===== src/rtl/vga_mem_pkg.sv =====
// Shared widths and arbiter state encoding for the VGA frame fetch, the game-logic
// writer and the SDRAM access arbiter.
package vga_mem_pkg;
  localparam int ADDR_W    = 25;
  localparam int DATA_W    = 16;
  localparam int BURST_MAX = 16;
  localparam int LEN_W     = $clog2(BURST_MAX + 1);
  localparam int MAX_PEND  = 8;
  localparam int WR_FAIR   = 4;

  typedef enum logic [1:0] {
    ARB_IDLE = 2'd0,
    ARB_RD   = 2'd1,
    ARB_WR   = 2'd2
  } arb_state_e;
endpackage


===== src/rtl/rd_pending_tracker.sv =====
// Counts reads accepted by the SDRAM controller but not yet returned.
// Also flags a full window and drops responses that arrive with nothing outstanding.
module rd_pending_tracker #(
  parameter int MAX_PEND = 8
) (
  input  logic clk,
  input  logic reset,
  input  logic i_acc,
  input  logic i_rdv,
  output logic o_stall,
  output logic o_rdv_ok,
  output logic o_busy
);
  localparam int CNT_W = $clog2(MAX_PEND + 1);

  logic [CNT_W-1:0] r_pend;
  logic             w_rdv_ok;

  // A response with nothing outstanding is left over from before a reset.
  assign w_rdv_ok = i_rdv && (r_pend != '0);
  assign o_rdv_ok = w_rdv_ok;
  assign o_stall  = (r_pend == CNT_W'(MAX_PEND));
  assign o_busy   = (r_pend != '0);

  always_ff @(posedge clk or posedge reset) begin
    if (reset)
      r_pend <= '0;
    else if (i_acc && !w_rdv_ok && !o_stall)
      r_pend <= r_pend + 1'b1;
    else if (!i_acc && w_rdv_ok)
      r_pend <= r_pend - 1'b1;
  end
endmodule


===== src/rtl/sdram_access_arbiter.sv =====
// Shares one Avalon-MM master between VGA burst reads (priority) and single writes
// from game logic; a starvation count forces a waiting write after WR_FAIR bursts.
module sdram_access_arbiter
  import vga_mem_pkg::*;
(
  input  logic              clk,
  input  logic              reset,
  input  logic              vga_req_valid,
  input  logic [ADDR_W-1:0] vga_req_addr,
  input  logic [LEN_W-1:0]  vga_req_len,
  output logic              vga_req_ready,
  output logic [DATA_W-1:0] vga_rdata,
  output logic              vga_rvalid,
  input  logic              wr_valid,
  input  logic [ADDR_W-1:0] wr_addr,
  input  logic [DATA_W-1:0] wr_data,
  output logic              wr_ready,
  output logic [ADDR_W-1:0] m_address,
  output logic              m_read,
  output logic              m_write,
  output logic [DATA_W-1:0] m_writedata,
  output logic [1:0]        m_byteenable,
  input  logic              m_waitrequest,
  input  logic [DATA_W-1:0] m_readdata,
  input  logic              m_readdatavalid,
  output logic              busy
);
  localparam int SW = $clog2(WR_FAIR + 1);

  arb_state_e        r_state, w_next;
  logic [ADDR_W-1:0] r_base;
  logic [LEN_W-1:0]  r_len, r_issued;
  logic [SW-1:0]     r_starve;
  logic              r_req_ready, r_rvalid;
  logic [DATA_W-1:0] r_rdata;
  logic              w_stall, w_rdv_ok, w_pend_busy, w_acc, w_rd_done;

  rd_pending_tracker #(.MAX_PEND(MAX_PEND)) u_pend (
    .clk      (clk),
    .reset    (reset),
    .i_acc    (w_acc),
    .i_rdv    (m_readdatavalid),
    .o_stall  (w_stall),
    .o_rdv_ok (w_rdv_ok),
    .o_busy   (w_pend_busy)
  );

  // A stall can only begin on an accept, so m_read never drops mid-waitrequest.
  assign m_read    = (r_state == ARB_RD) && (r_issued != r_len) && !w_stall;
  assign m_write   = (r_state == ARB_WR);
  assign w_acc     = m_read && !m_waitrequest;
  assign w_rd_done = (r_state == ARB_RD) &&
                     ((r_issued == r_len) || (w_acc && (r_issued + 1'b1 == r_len)));
  assign wr_ready  = m_write && !m_waitrequest;

  assign m_writedata   = m_write ? wr_data : '0;
  assign m_byteenable  = (m_read || m_write) ? 2'b11 : 2'b00;
  assign vga_req_ready = r_req_ready;
  assign vga_rvalid    = r_rvalid;
  assign vga_rdata     = r_rdata;
  assign busy          = (r_state != ARB_IDLE) || w_pend_busy;

  always_comb begin
    m_address = '0;
    if (r_state == ARB_RD)
      m_address = r_base + ADDR_W'(r_issued);
    else if (r_state == ARB_WR)
      m_address = wr_addr;
  end

  always_comb begin
    w_next = r_state;
    case (r_state)
      ARB_IDLE: begin
        if (wr_valid && ((r_starve == SW'(WR_FAIR)) || !vga_req_valid))
          w_next = ARB_WR;
        else if (vga_req_valid)
          w_next = ARB_RD;
      end
      ARB_RD:  if (w_rd_done) w_next = ARB_IDLE;
      ARB_WR:  if (!m_waitrequest) w_next = ARB_IDLE;
      default: w_next = ARB_IDLE;
    endcase
  end

  always_ff @(posedge clk or posedge reset) begin
    if (reset) begin
      r_state     <= ARB_IDLE;
      r_base      <= '0;
      r_len       <= '0;
      r_issued    <= '0;
      r_starve    <= '0;
      r_req_ready <= 1'b0;
      r_rvalid    <= 1'b0;
      r_rdata     <= '0;
    end else begin
      r_state     <= w_next;
      r_req_ready <= 1'b0;
      if (r_state == ARB_IDLE && w_next == ARB_RD) begin
        r_base      <= vga_req_addr;
        r_len       <= vga_req_len;
        r_issued    <= '0;
        r_req_ready <= 1'b1;
      end else if (w_acc) begin
        r_issued <= r_issued + 1'b1;
      end
      if (r_state == ARB_IDLE && w_next == ARB_WR)
        r_starve <= '0;
      else if (w_rd_done && wr_valid && (r_starve != SW'(WR_FAIR)))
        r_starve <= r_starve + 1'b1;
      r_rvalid <= w_rdv_ok;
      if (w_rdv_ok)
        r_rdata <= m_readdata;
    end
  end
endmodule


===== config.mk =====
export PLATFORM = asap7
export DESIGN_NAME = sdram_access_arbiter
export DESIGN_NICKNAME = d
export VERILOG_FILES = /design/src/rtl/vga_mem_pkg.sv /design/src/rtl/rd_pending_tracker.sv /design/src/rtl/sdram_access_arbiter.sv
export SDC_FILE = /design/constraint.sdc
export NUM_CORES = 1
export LEC_CHECK = 0
export BUFFER_PORTS_ARGS = -buffer_cell BUFx2_ASAP7_75t_R
export CAP_MARGIN = 25
export CORE_ASPECT_RATIO = 1.4
export CORE_MARGIN = 1
export CORE_UTILIZATION = 41
export CORNER = BC
export DETAILED_ROUTE_END_ITERATION = 7
export HOLD_SLACK_MARGIN = 15.0
export PLACE_DENSITY = 0.8
export SYNTH_ARGS = -nofsm -noshare
export SYNTH_HDL_FRONTEND = slang
export SYNTH_SLANG_ARGS = --single-unit

===== constraint.sdc =====
# times in ps, capacitances in fF
create_clock -name clk -period 315 [get_ports clk]
set_input_delay 31.5 -clock clk [delete_from_list [all_inputs] [get_ports clk]]
set_output_delay 31.5 -clock clk [all_outputs]
set_load 5 [all_outputs]

* Word level (Yosys, flattened, before mapping)
Cells that the tools add are included.
Word-level totals: input port bits 93, register bits after elaboration 62, output and inout port bits 65, logic and storage cells 70
Cells by class: equality and inequality tests 10, muxes and demuxes 16, reduce and logical (&&, ||, !) cells 30, $add $sub $neg 5
Operator list (count):
- $mux W25 | 2
- $add A25 B5 Y25 | 1
- $mux W16 | 1
- $logic_and A1 B1 Y1 | 15
- $eq A5 B5 Y1 | 2
- $mux W2 | 5
- $mux W5 | 2
- $mux W4 | 2
- $reduce_bool A2 Y1 | 4
- $mux W3 | 2
- $pmux W2 S3 | 1
- $add A5 B1 Y5 const B | 1
- $logic_not A1 Y1 | 5
- $ne A5 B5 Y1 | 1
- $add A4 B1 Y4 const B | 1
- $eq A2 B1 Y1 const B | 2
- $eq A2 B2 Y1 const B | 2
- $eq A4 B4 Y1 const B | 1
- $logic_or A1 B1 Y1 | 4
- $reduce_bool A4 Y1 | 1
- $sub A4 B1 Y4 const B | 1
- $add A3 B1 Y3 const B | 1
- $eq A3 B3 Y1 const B | 1
- $ne A3 B3 Y1 const B | 1
- 2 further kinds | 2

* Longest topological paths before layout
Gate-level depths: netlist (run 1).
word-level depth 12, gate-level depth with buffers 12, mapped depth without buffers 11

* Modules after synthesis
A second synthesis (run 1) with hierarchy kept.
Second synthesis, totals: cells, all modules 473, area total of the unflattened synthesis 62.315 um2
Modules (own cells, without submodules):
- sdram_access_arbiter | cells an instance 426, sequential area each 21.987 um2, area each 56.600 um2, instances 1
- rd_pending_tracker | cells an instance 47, sequential area each 1.516 um2, area each 5.715 um2, instances 1

* Worst setup path after synthesis (run 1)
OpenSTA, ideal clock, no wires.
path type flip-flop to output port, start register r_issued[0], end output port m_address[20], path buffers 1, required time 283.5 ps, path slack -22.9 ps, cell stages (with the launch flop) 13, arrival time 306.4 ps, path through DFFASRHQNx1 > BUFx2 > NOR2x1 > FAx1 > INVx1 > FAx1 > MAJx2 > MAJx2 > OR4x2 > OR4x1 > OR2x2 > XOR2x1 > AO22x2
Between the ends: cells in the longest elaborated chain, start to end 2
RTL lines:
- start: declaration | RTL line sdram_access_arbiter.sv:32 | logic [LEN_W-1:0] r_len, r_issued;
- start signal: assignment | RTL line sdram_access_arbiter.sv:105 | r_issued <= r_issued + 1'b1;
- $add A25 B5 Y25 | RTL line sdram_access_arbiter.sv:66 | m_address = r_base + ADDR_W'(r_issued);
- $mux W25 | RTL line sdram_access_arbiter.sv:65 | if (r_state == ARB_RD)
- end: declaration | RTL line sdram_access_arbiter.sv:18 | output logic [ADDR_W-1:0] m_address,
No other way between the ends.

* Worst setup path after layout (run 1)
start register r_base[0], end output port m_address[23]
Between the ends: cells in the longest elaborated chain, start to end 2
RTL lines:
- start: declaration | RTL line sdram_access_arbiter.sv:31 | logic [ADDR_W-1:0] r_base;
- start signal: assignment | RTL line sdram_access_arbiter.sv:100 | r_base <= vga_req_addr;
- $add A25 B5 Y25 | RTL line sdram_access_arbiter.sv:66
- $mux W25 | RTL line sdram_access_arbiter.sv:65
No other way between the ends.

==> impl_metrics.py, run 1 <==
metrics = {
    "floorplan": {
        "rows": 50,
        "io_pins": 158,
        "start_util": 0.423,
        "dieArea_um2": 188,
        "dieWidth_um": 11.9,
        "die_y_um": 15.8,
        "coreArea_um2": 133,
    },
    "layout": {
        "regArea_um2": 23.5,
        "drive_gt1_frac": 0.571,
        "stdcell_count": 811,
        "nNetsFinal": 804,
        "diodes": 0,
        "area_growth_pct": 46.0,
        "fillers": 647,
        "multiInputGateArea_um2": 28.7,
    },
    "place": {
        "hpwl_um": 1030,
        "placedCellCount": 713,
        "gp_congestion": 0.564,
        "portBuffers": 157,
    },
    "sta": {
        "fin_crit_sh": 1.19,
        "finClkSkew_ps": 2.50,
        "hold_ws_ps": 20.1,
        "finalSetupTns_ps": -754,
        "slew_violations": 0,
        "rsz0062_at_grt": "true",
        "worstMarginPinSlew_ps": 229,
        "setup_ws_ps": -58.3,
        "min_period_ps": 373,
        "setup-violations-final": 20,
        "final_hold_viol_count": 0,
        "max_freq_mhz": 2680,
        "slew-limit-headroom": 0.283,
    },
    "worst_setup_path": {
        "reg2reg_slack_ps": 36,
        "criticalPathCategory": "reg -> out",
        "reg2reg_from": "r_issued[4]",
        "cpLargestDelayFamily": "adder cells",
        "r2r_cells": 8,
        "end_kind": "primary output",
        "arrival_ps": 342,
        "path_buf_inv": 3,
        "path_cells": "NOR2x2 > FAx1 > INVx1 > FAx1 > MAJx2 > MAJx2 > OR4x2 > BUFx6f > OR4x2 > XOR2x2 > AO22x2 > BUFx6f",
        "slowest_stage": "DFFASRHQNx1",
        "start_kind": "flip-flop",
        "required_ps": 284,
        "max_stage_delay_ps": 50,
        "crit_fanout": 3,
        "r2r_end": "u_pend.r_pend[2]",
        "cp_num_cells": 12,
    },
    "cts": {
        "cts-buffers-inserted": 9,
        "htree_levels": 3,
        "cts_tree": "built",
        "worstSkewPairLatency_ps": 45,
        "root_buffer": "BUFx4",
        "clk_pin_slew_ps": 14,
        "cts_max_path_buffers": 2,
        "clkSinkCount": 62,
    },
    "pwr": {
        "vdd_drop_max_mv": 6.41,
        "pwr-share-comb": 0.622,
        "power.internal_w": 0.00125,
        "leakage_nw": 46.6,
        "power.density_mw_per_mm2": 25900,
        "swShare": 0.410,
        "power.share.clock": 0.112,
        "switching_power_w": 0.000870,
        "seqPwrFrac": 0.266,
    },
    "job": {
        "max_cap_violations": 0,
    },
    "yosys": {
        "ys_top_cells_by_count": "DFFASRHQNx1, OA21x2, INVx1",
        "synth.top_cell.area_share": 0.419,
        "synth_cell_type_count": 32,
        "synth-seq-area-share": 0.419,
        "synth.most_common_cell": "DFFASRHQNx1",
        "mappedNetlistArea_um2": 56.1,
        "synth-main-ff-cell": "DFFASRHQNx1",
        "async_flop_share": 1.00,
        "syn_avg_cell_area_um2": 0.141,
        "yosysTopAreaCell": "DFFASRHQNx1",
        "syn_inst": 397,
        "synthTopCellsByArea": "DFFASRHQNx1, OA21x2, NAND2x1",
        "synth-seq-cells": 62,
        "yosysWarnings": 1,
    },
    "global_route": {
        "grt_pass1_vias": 4873,
        "grtUsageTotal": 0.0936,
        "grt_max_degree": 63,
        "grt_overflow": 0,
        "grt_pass1_wl_um": 2260,
    },
    "routing": {
        "ant_nets": 0,
        "wl_m3_um": 723,
        "m2_length_um": 439,
        "routed_wl_um": 1400,
        "wl_per_cell_um": 1.73,
        "drc": 0,
        "route.m4.wl_um": 172,
        "avgViaCountPerCell": 5.99,
        "drt-pass1-iter-count": 4,
        "drtIter0Drc": 123,
        "vias": 4858,
    },
    "hold_path": {
        "min_from": "wr_valid",
        "min_to": "r_starve[2]",
        "min_path_cells": 4,
        "hp-class": "in -> reg",
    },
    "status": {
        "run_status": "finished with violations",
        "violations": "setup timing",
    },
}
[through the flow]
step	worst slack [ps]	area, um^2	power, W	util
2_1_floorplan	-15.4	59.0	0.00155	-
3_3_place_gp	-8.31	73.4	0.00178	0.553
3_5_place_dp	-12.9	73.4	0.00180	0.553
4_1_cts	-58.4	81.6	0.00210	0.615
5_1_grt	-69.7	82.0	0.00219	0.618
6_report	-58.3	82.0	0.00212	0.618
[registers in the layout, summed over array words and instances, names as in the netlist]
signal / count
r_base: 25
r_issued: 5
r_len: 5
r_starve: 3
r_state: 2
u_pend.r_pend: 4
vga_rdata: 16
vga_req_ready: 1
vga_rvalid: 1
[metal layers]
layer  vias to the layer above  part of all wire  track usage
M2                        2566              0.31        0.185
M6                           0                 0            0
M7                           -                 0            0
M5                           0             0.045       0.0316
M4                          78              0.12       0.0431
M3                         330              0.52        0.197
M1                        1884                 -            -
[power by group through the flow]
stage	Clock [W]	Sequential, W	Combinational (W)
2_1_floorplan	0	0.000550	0.000995
3_3_place_gp	0	0.000569	0.00121
3_5_place_dp	0	0.000571	0.00123
4_1_cts	0.000240	0.000565	0.00130
5_1_grt	0.000249	0.000573	0.00137
6_report	0.000237	0.000565	0.00132
[layout by cell type, fill, tap and decap left out, types with 3 or more instances in the layout]
cell type    instances
BUFx4                9
FAx1                 3
AND2x2               9
TIEHIx1             62
BUFx6f               5
OR3x1               19
AO21x1               5
BUFx2              213
AO22x1              16
MAJx2                5
AO22x2               3
XNOR2x2             12
DFFASRHQNx1         62
BUFx3               48
AND3x1              27
NOR2x1               3
XOR2x2              18
OR2x2               23
OA21x2              47
BUFx8                5
AO32x1               7
INVx1               42
NAND2x1             37
OR4x1                5
OR4x2                3
OR5x1                3
OAI21x1              8
[cell type report]
cell class | count | area share
well taps | 100 | 0.0356
tie cells | 62 | 0.0331
repair buffers | 266 | 0.250
flip-flops and latches | 62 | 0.287
clock buffers | 14 | 0.0219
inverters | 43 | 0.0231
multi-input cells | 264 | 0.350
[logic make-up (layout without fill, tap and decap cells)]
| family | Yosys count | count (layout) | share of synthesized area |
|---|---|---|---|
| AO/OA/AOI/OAI | 92 | 92 | 0.185 |
| XOR/XNOR | 31 | 31 | 0.0889 |
| adder cells (fa/ha/maj) | 8 | 8 | 0.0226 |
| buffers and inverters | 70 | 323 | 0.0714 |
| flip-flops | 62 | 62 | 0.419 |
| other | 1 | 62 | 0.000779 |
| AND/OR/NAND/NOR | 133 | 133 | 0.213 |
[worst register-to-register path: stages, from the launching register on]
cell,delay [ps]
DFFASRHQNx1,61
XNOR2x2,32
AND4x1,31
AO211x2,38
NOR2x1,18
FAx1,24
AND4x1,26
AO21x1,13
XNOR2x2,21
[what timing repair did]
action | 4_1_cts | 5_1_grt
hold buffers | 78 | 0
setup buffers | 3 | 4
resized for setup | 25 | 6
endpoints found under the setup margin | 19 | 21
endpoints found under the hold margin | 48 | 0
pin swaps | 16 | 15
[worst max-delay path by stage]
stage / from / end / slack [ps]
global placement: r_base[0] / m_address[23] / -8
detailed placement: r_base[0] / m_address[23] / -13
CTS: r_base[0] / m_address[23] / -58
finish: r_base[0] / m_address[23] / -58
floorplan: r_issued[0] / m_address[20] / -15
global route: r_issued[0] / m_address[23] / -70
Power figures use the tool's default switching activity.
==> run 2: changes to the inputs <==
--- a/config.mk
+++ b/config.mk
@@ -14,6 +14,7 @@
 export DETAILED_ROUTE_END_ITERATION = 7
 export HOLD_SLACK_MARGIN = 15.0
 export PLACE_DENSITY = 0.8
+export SKIP_LAST_GASP = 1
 export SYNTH_ARGS = -nofsm -noshare
 export SYNTH_HDL_FRONTEND = slang
 export SYNTH_SLANG_ARGS = --single-unit
==> run 2 against run 1 <==
Against the previous run:
- the run still ends with setup timing unresolved
- largest power group unchanged
- sequential cell count did not move
- final cell count did not move
- utilization barely moved
- final area barely moved
- largest cell class unchanged
- first-iteration DRC count fell by 6.5%
- clock-buffer cell count did not move
- routed wire length fell by 0.14%
==> impl_metrics.py, run 2 (synthesis gave the netlist of run 1 again) <==
metrics = {
    "routing": {
        "wl_per_cell_um": 1.72,
        "drtIter0Drc": 115,
        "vias": 4866,
        "avgViaCountPerCell": 6.00,
        "routed_wl_um": 1400,
        "ant_nets": 0,
        "drc": 0,
        "drt-pass1-iter-count": 4,
    },
    "worst_setup_path": {
        "slowest_stage": "DFFASRHQNx1",
        "r2r_cells": 8,
        "r2r_end": "u_pend.r_pend[2]",
        "criticalPathCategory": "reg -> out",
        "arrival_ps": 343,
        "max_stage_delay_ps": 50,
        "path_buf_inv": 3,
        "reg2reg_from": "r_issued[4]",
        "cpLargestDelayFamily": "adder cells",
        "end_kind": "primary output",
        "required_ps": 284,
        "reg2reg_slack_ps": 37,
        "crit_fanout": 3,
        "start_kind": "flip-flop",
        "path_cells": "NOR2x2 > FAx1 > INVx1 > FAx1 > MAJx2 > MAJx2 > OR4x2 > BUFx6f > OR4x2 > XOR2x2 > AO22x2 > BUFx3",
    },
    "sta": {
        "setup_ws_ps": -59.9,
        "fin_crit_sh": 1.19,
        "worstMarginPinSlew_ps": 229,
        "rsz0062_at_grt": "true",
        "finClkSkew_ps": 2.34,
        "min_period_ps": 375,
        "final_hold_viol_count": 0,
        "finalSetupTns_ps": -764,
        "slew_violations": 0,
        "setup-violations-final": 20,
        "slew-limit-headroom": 0.285,
        "max_freq_mhz": 2670,
    },
    "cts": {
        "clkSinkCount": 62,
        "worstSkewPairLatency_ps": 45,
        "cts_tree": "built",
        "cts-buffers-inserted": 9,
        "root_buffer": "BUFx4",
        "cts_max_path_buffers": 2,
        "htree_levels": 3,
        "clk_pin_slew_ps": 14,
    },
    "layout": {
        "diodes": 0,
        "nNetsFinal": 804,
        "final_cell_mix": "BUFx2, DFFASRHQNx1, TIEHIx1",
        "final_common_cell": "BUFx2",
        "fillers": 648,
        "utilization": 0.618,
        "fin_area_um2": 82.0,
        "area_growth_pct": 46.1,
        "stdcell_count": 811,
        "drive_gt1_frac": 0.571,
        "top_register": "r_base",
        "largest_reg_flops": 25,
    },
    "place": {
        "place_ws_ps": -12.9,
        "hpwl_um": 1030,
        "gp_congestion": 0.564,
        "placedCellCount": 713,
        "dpl_cell_area_um2": 73.4,
        "portBuffers": 157,
    },
    "global_route": {
        "use_m4": 0.0403,
        "grt.busiest_layer": "M3",
        "m2_usage": 0.184,
        "grtUsageTotal": 0.0929,
        "grt_pass1_vias": 4887,
        "use_m3": 0.197,
        "grt_max_degree": 63,
        "grt_pass1_wl_um": 2250,
        "grt_overflow": 0,
    },
    "floorplan": {
        "rows": 50,
        "dieArea_um2": 188,
        "dieWidth_um": 11.9,
        "start_util": 0.423,
        "die_y_um": 15.8,
        "coreArea_um2": 133,
        "io_pins": 158,
    },
    "pwr": {
        "power.density_mw_per_mm2": 25800,
        "vdd_drop_max_mv": 6.43,
        "leakage_nw": 46.8,
    },
    "hold_path": {
        "hp-class": "in -> reg",
        "min_from": "wr_valid",
        "min_to": "r_starve[2]",
        "min_path_cells": 4,
    },
    "job": {
        "max_cap_violations": 0,
    },
    "status": {
        "violations": "setup timing",
        "run_status": "finished with violations",
    },
}
-- run 2: routing by layer --
layer	routed length (um)	vias to the layer above
M1	-	1884
M2	442	2584
M3	724	319
M4	164	79
M5	64	0
M6	0	0
M7	0	-
-- run 2: worst max path at each step --
stage               endpoint  slack (ps)  cells past startpoint        start
3_3_place_gp   m_address[23]          -8                     12    r_base[0]
6_report       m_address[23]         -60                     12    r_base[0]
2_1_floorplan  m_address[20]         -15                     12  r_issued[0]
3_5_place_dp   m_address[23]         -13                     12    r_base[0]
4_1_cts        m_address[23]         -60                     12    r_base[0]
5_1_grt        m_address[23]         -72                     12  r_issued[0]
-- run 2: what timing repair did --
item | in CTS | in global routing
pin swaps | 16 | 16
hold endpoints to repair | 48 | 0
setup endpoints to repair | 19 | 21
hold buffers | 78 | 0
setup buffers | 3 | 4
gates resized for setup | 23 | 7
-- run 2: through the flow --
stage | power (W) | hold slack, ps
floorplan | 0.00155 | 33.4
global placement | 0.00178 | 46.9
detailed placement | 0.00180 | 47.1
CTS | 0.00210 | 18.6
global route | 0.00219 | 18.2
finish | 0.00212 | 20.1
-- run 2: worst register-to-register path: stages (launching register included) --
cell and delay (ps):
DFFASRHQNx1 61, XNOR2x2 32, AND4x1 31, AO211x2 38, NOR2x1 18, FAx1 24
AND4x1 26, AO21x1 13, XNOR2x2 21
-- run 2: cell type report --
class / instances / area, um^2 / area share
Sequential cell: 62 / 23.5 / 0.287
Inverter: 43 / 1.90 / 0.0231
Tap cell: 100 / 2.92 / 0.0356
Timing Repair Buffer: 266 / 20.5 / 0.250
Tie cell: 62 / 2.71 / 0.0331
Multi-Input combinational cell: 264 / 28.7 / 0.350
Clock buffer: 14 / 1.79 / 0.0219
-- run 2: report_power, final --
part / internal [W] / switching (W)
combinational: 0.000664 / 0.000651
clock: 0.000139 / 0.0000986
sequential: 0.000444 / 0.000121
==> run 3: changes to the inputs <==
--- a/config.mk
+++ b/config.mk
@@ -13,7 +13,8 @@
 export CORNER = BC
 export DETAILED_ROUTE_END_ITERATION = 7
 export HOLD_SLACK_MARGIN = 15.0
-export PLACE_DENSITY = 0.8
+export MAX_ROUTING_LAYER = M5
+export PLACE_DENSITY = 0.67
 export SKIP_LAST_GASP = 1
 export SYNTH_ARGS = -nofsm -noshare
 export SYNTH_HDL_FRONTEND = slang
==> run 3 against run 2 <==
Against the previous run:
- final cell count is 0.12% lower
- register-to-register slack worse by 5 ps
- clock skew is 0.31 ps higher
- sequential share of layout area hardly changed
- worst setup slack better by 2.3 ps
- critical endpoint unchanged
- the flow still finishes with violations (setup timing)
- hold slack worse by 1.5 ps
- combinational power hardly changed
- final area hardly changed
- critical path depth stayed put
- via count is 1.3% lower
==> impl_metrics.py, run 3 (synthesis gave the netlist of run 1 again) <==
metrics = {
    "status": {
        "run_status": "finished with violations",
        "violations": "setup timing",
    },
    "routing": {
        "drc": 0,
        "routed_wl_um": 1360,
        "vias": 4805,
        "wl_m3_um": 682,
        "m2_length_um": 455,
        "avgViaCountPerCell": 5.93,
        "drtIter0Drc": 103,
        "drt-pass1-iter-count": 4,
        "wl_per_cell_um": 1.67,
        "route.m4.wl_um": 137,
        "ant_nets": 0,
    },
    "sta": {
        "final_hold_viol_count": 0,
        "worstMarginPinSlew_ps": 215,
        "setup-violations-final": 20,
        "fin_crit_sh": 1.18,
        "setup_ws_ps": -57.6,
        "finalSetupTns_ps": -729,
        "slew-limit-headroom": 0.329,
        "slew_violations": 0,
        "max_freq_mhz": 2680,
        "min_period_ps": 373,
        "finClkSkew_ps": 2.66,
        "rsz0062_at_grt": "true",
    },
    "layout": {
        "top_register": "r_base",
        "drive_gt1_frac": 0.570,
        "final_common_cell": "BUFx2",
        "nNetsFinal": 801,
        "diodes": 0,
        "largest_reg_flops": 25,
        "final_cell_mix": "BUFx2, DFFASRHQNx1, TIEHIx1",
        "area_growth_pct": 46.0,
    },
    "worst_setup_path": {
        "arrival_ps": 341,
        "reg2reg_from": "r_issued[3]",
        "required_ps": 284,
        "crit_path_start": "r_base[0]",
        "endpoint": "m_address[23]",
        "slowest_stage": "DFFASRHQNx1",
        "crit_fanout": 3,
        "criticalPathCategory": "reg -> out",
        "max_stage_delay_ps": 50,
        "r2r_end": "r_starve[1]",
        "end_kind": "primary output",
        "reg2reg_slack_ps": 32,
        "path_cells": "NOR2x2 > FAx1 > INVx1 > FAx1 > MAJx2 > MAJx2 > OR4x2 > BUFx6f > OR4x2 > XOR2x2 > AO22x2 > BUFx6f",
        "start_kind": "flip-flop",
        "r2r_cells": 9,
    },
    "cts": {
        "root_buffer": "BUFx4",
        "cts_max_path_buffers": 2,
        "worstSkewPairLatency_ps": 46,
        "htree_levels": 3,
        "cts-buffers-inserted": 9,
        "clkSinkCount": 62,
        "cts_tree": "built",
        "clk_pin_slew_ps": 16,
    },
    "place": {
        "portBuffers": 157,
        "gp_congestion": 0.581,
        "hpwl_um": 1010,
    },
    "job": {
        "max_cap_violations": 0,
    },
    "floorplan": {
        "start_util": 0.423,
        "dieWidth_um": 11.9,
        "die_y_um": 15.8,
        "coreArea_um2": 133,
        "io_pins": 158,
        "dieArea_um2": 188,
        "rows": 50,
    },
    "hold_path": {
        "min_path_cells": 4,
        "hp-class": "in -> reg",
    },
    "global_route": {
        "grt_overflow": 0,
        "grt_pass1_vias": 4885,
        "grtUsageTotal": 0.117,
        "grt_pass1_wl_um": 2180,
        "grt_max_degree": 63,
    },
    "pwr": {
        "leakage_nw": 46.7,
        "total_power_w": 0.00211,
        "power.density_mw_per_mm2": 25700,
        "vdd_drop_max_mv": 5.76,
    },
}
-- run 3: how the worst min path moves through the flow --
stage / start / endpoint / slack, ps
2_1_floorplan: m_waitrequest / r_state[1] / 33
4_1_cts: wr_valid / r_starve[2] / 17
6_report: wr_valid / r_starve[2] / 19
3_3_place_gp: vga_req_addr[11] / r_base[11] / 48
5_1_grt: wr_valid / r_starve[2] / 17
3_5_place_dp: vga_req_addr[11] / r_base[11] / 48
-- run 3: cell type report --
| type | count | area, um^2 |
|---|---|---|
| clock buffer | 14 | 1.75 |
| fill | 727 | 50.7 |
| timing repair buffer | 263 | 20.3 |
| sequential | 62 | 23.5 |
| tap | 100 | 2.92 |
| inverter | 43 | 1.90 |
| tie | 62 | 2.71 |
| clock inverter | 2 | 0.146 |
| multi-input combinational | 264 | 28.7 |
-- run 3: metal layers --
layer,vias up,part of all wire,GRT usage
M4,83,0.10,0.0355
M3,259,0.50,0.190
M1,1882,-,-
M6,0,0,-
M7,-,0,-
M5,0,0.058,0.0379
M2,2581,0.34,0.174
-- run 3: worst max-delay path: cells and delay by family (launching register included) --
family,cells,cell delay [ps]
buf+inv,3,43
flops,1,50
xor+xnor,1,24
simple gates,3,76
compound gates,1,17
fa+ha+maj,4,83
-- run 3: metrics by stage --
| step | cells | hold slack, ps | cell area (um^2) | util | setup slack, ps |
|---|---|---|---|---|---|
| floorplan | 458 | 33.4 | 59.0 | - | -15.4 |
| global placement | 711 | 48.0 | 73.3 | 0.552 | -11.5 |
| detailed placement | 711 | 48.0 | 73.3 | 0.552 | -11.9 |
| CTS | 808 | 17.2 | 81.6 | 0.615 | -59.8 |
| global route | 810 | 17.0 | 81.9 | 0.618 | -69.6 |
| finish | 810 | 18.6 | 81.9 | 0.618 | -57.6 |
-- run 3: power breakdown --
part           internal [W]  total (W)  switching (W)
clock network      0.000139   0.000248       0.000109
registers          0.000444   0.000565       0.000121
logic              0.000657    0.00130       0.000638
total               0.00124    0.00211       0.000868
-- run 3: timing repair --
item / in CTS / in global routing
hold buffers: 78 / 0
setup endpoints to repair: 20 / 20
gates resized for setup: 24 / 7
gates cloned: 0 / 0
setup buffers: 3 / 3
hold endpoints to repair: 48 / 0
pin swaps: 22 / 10
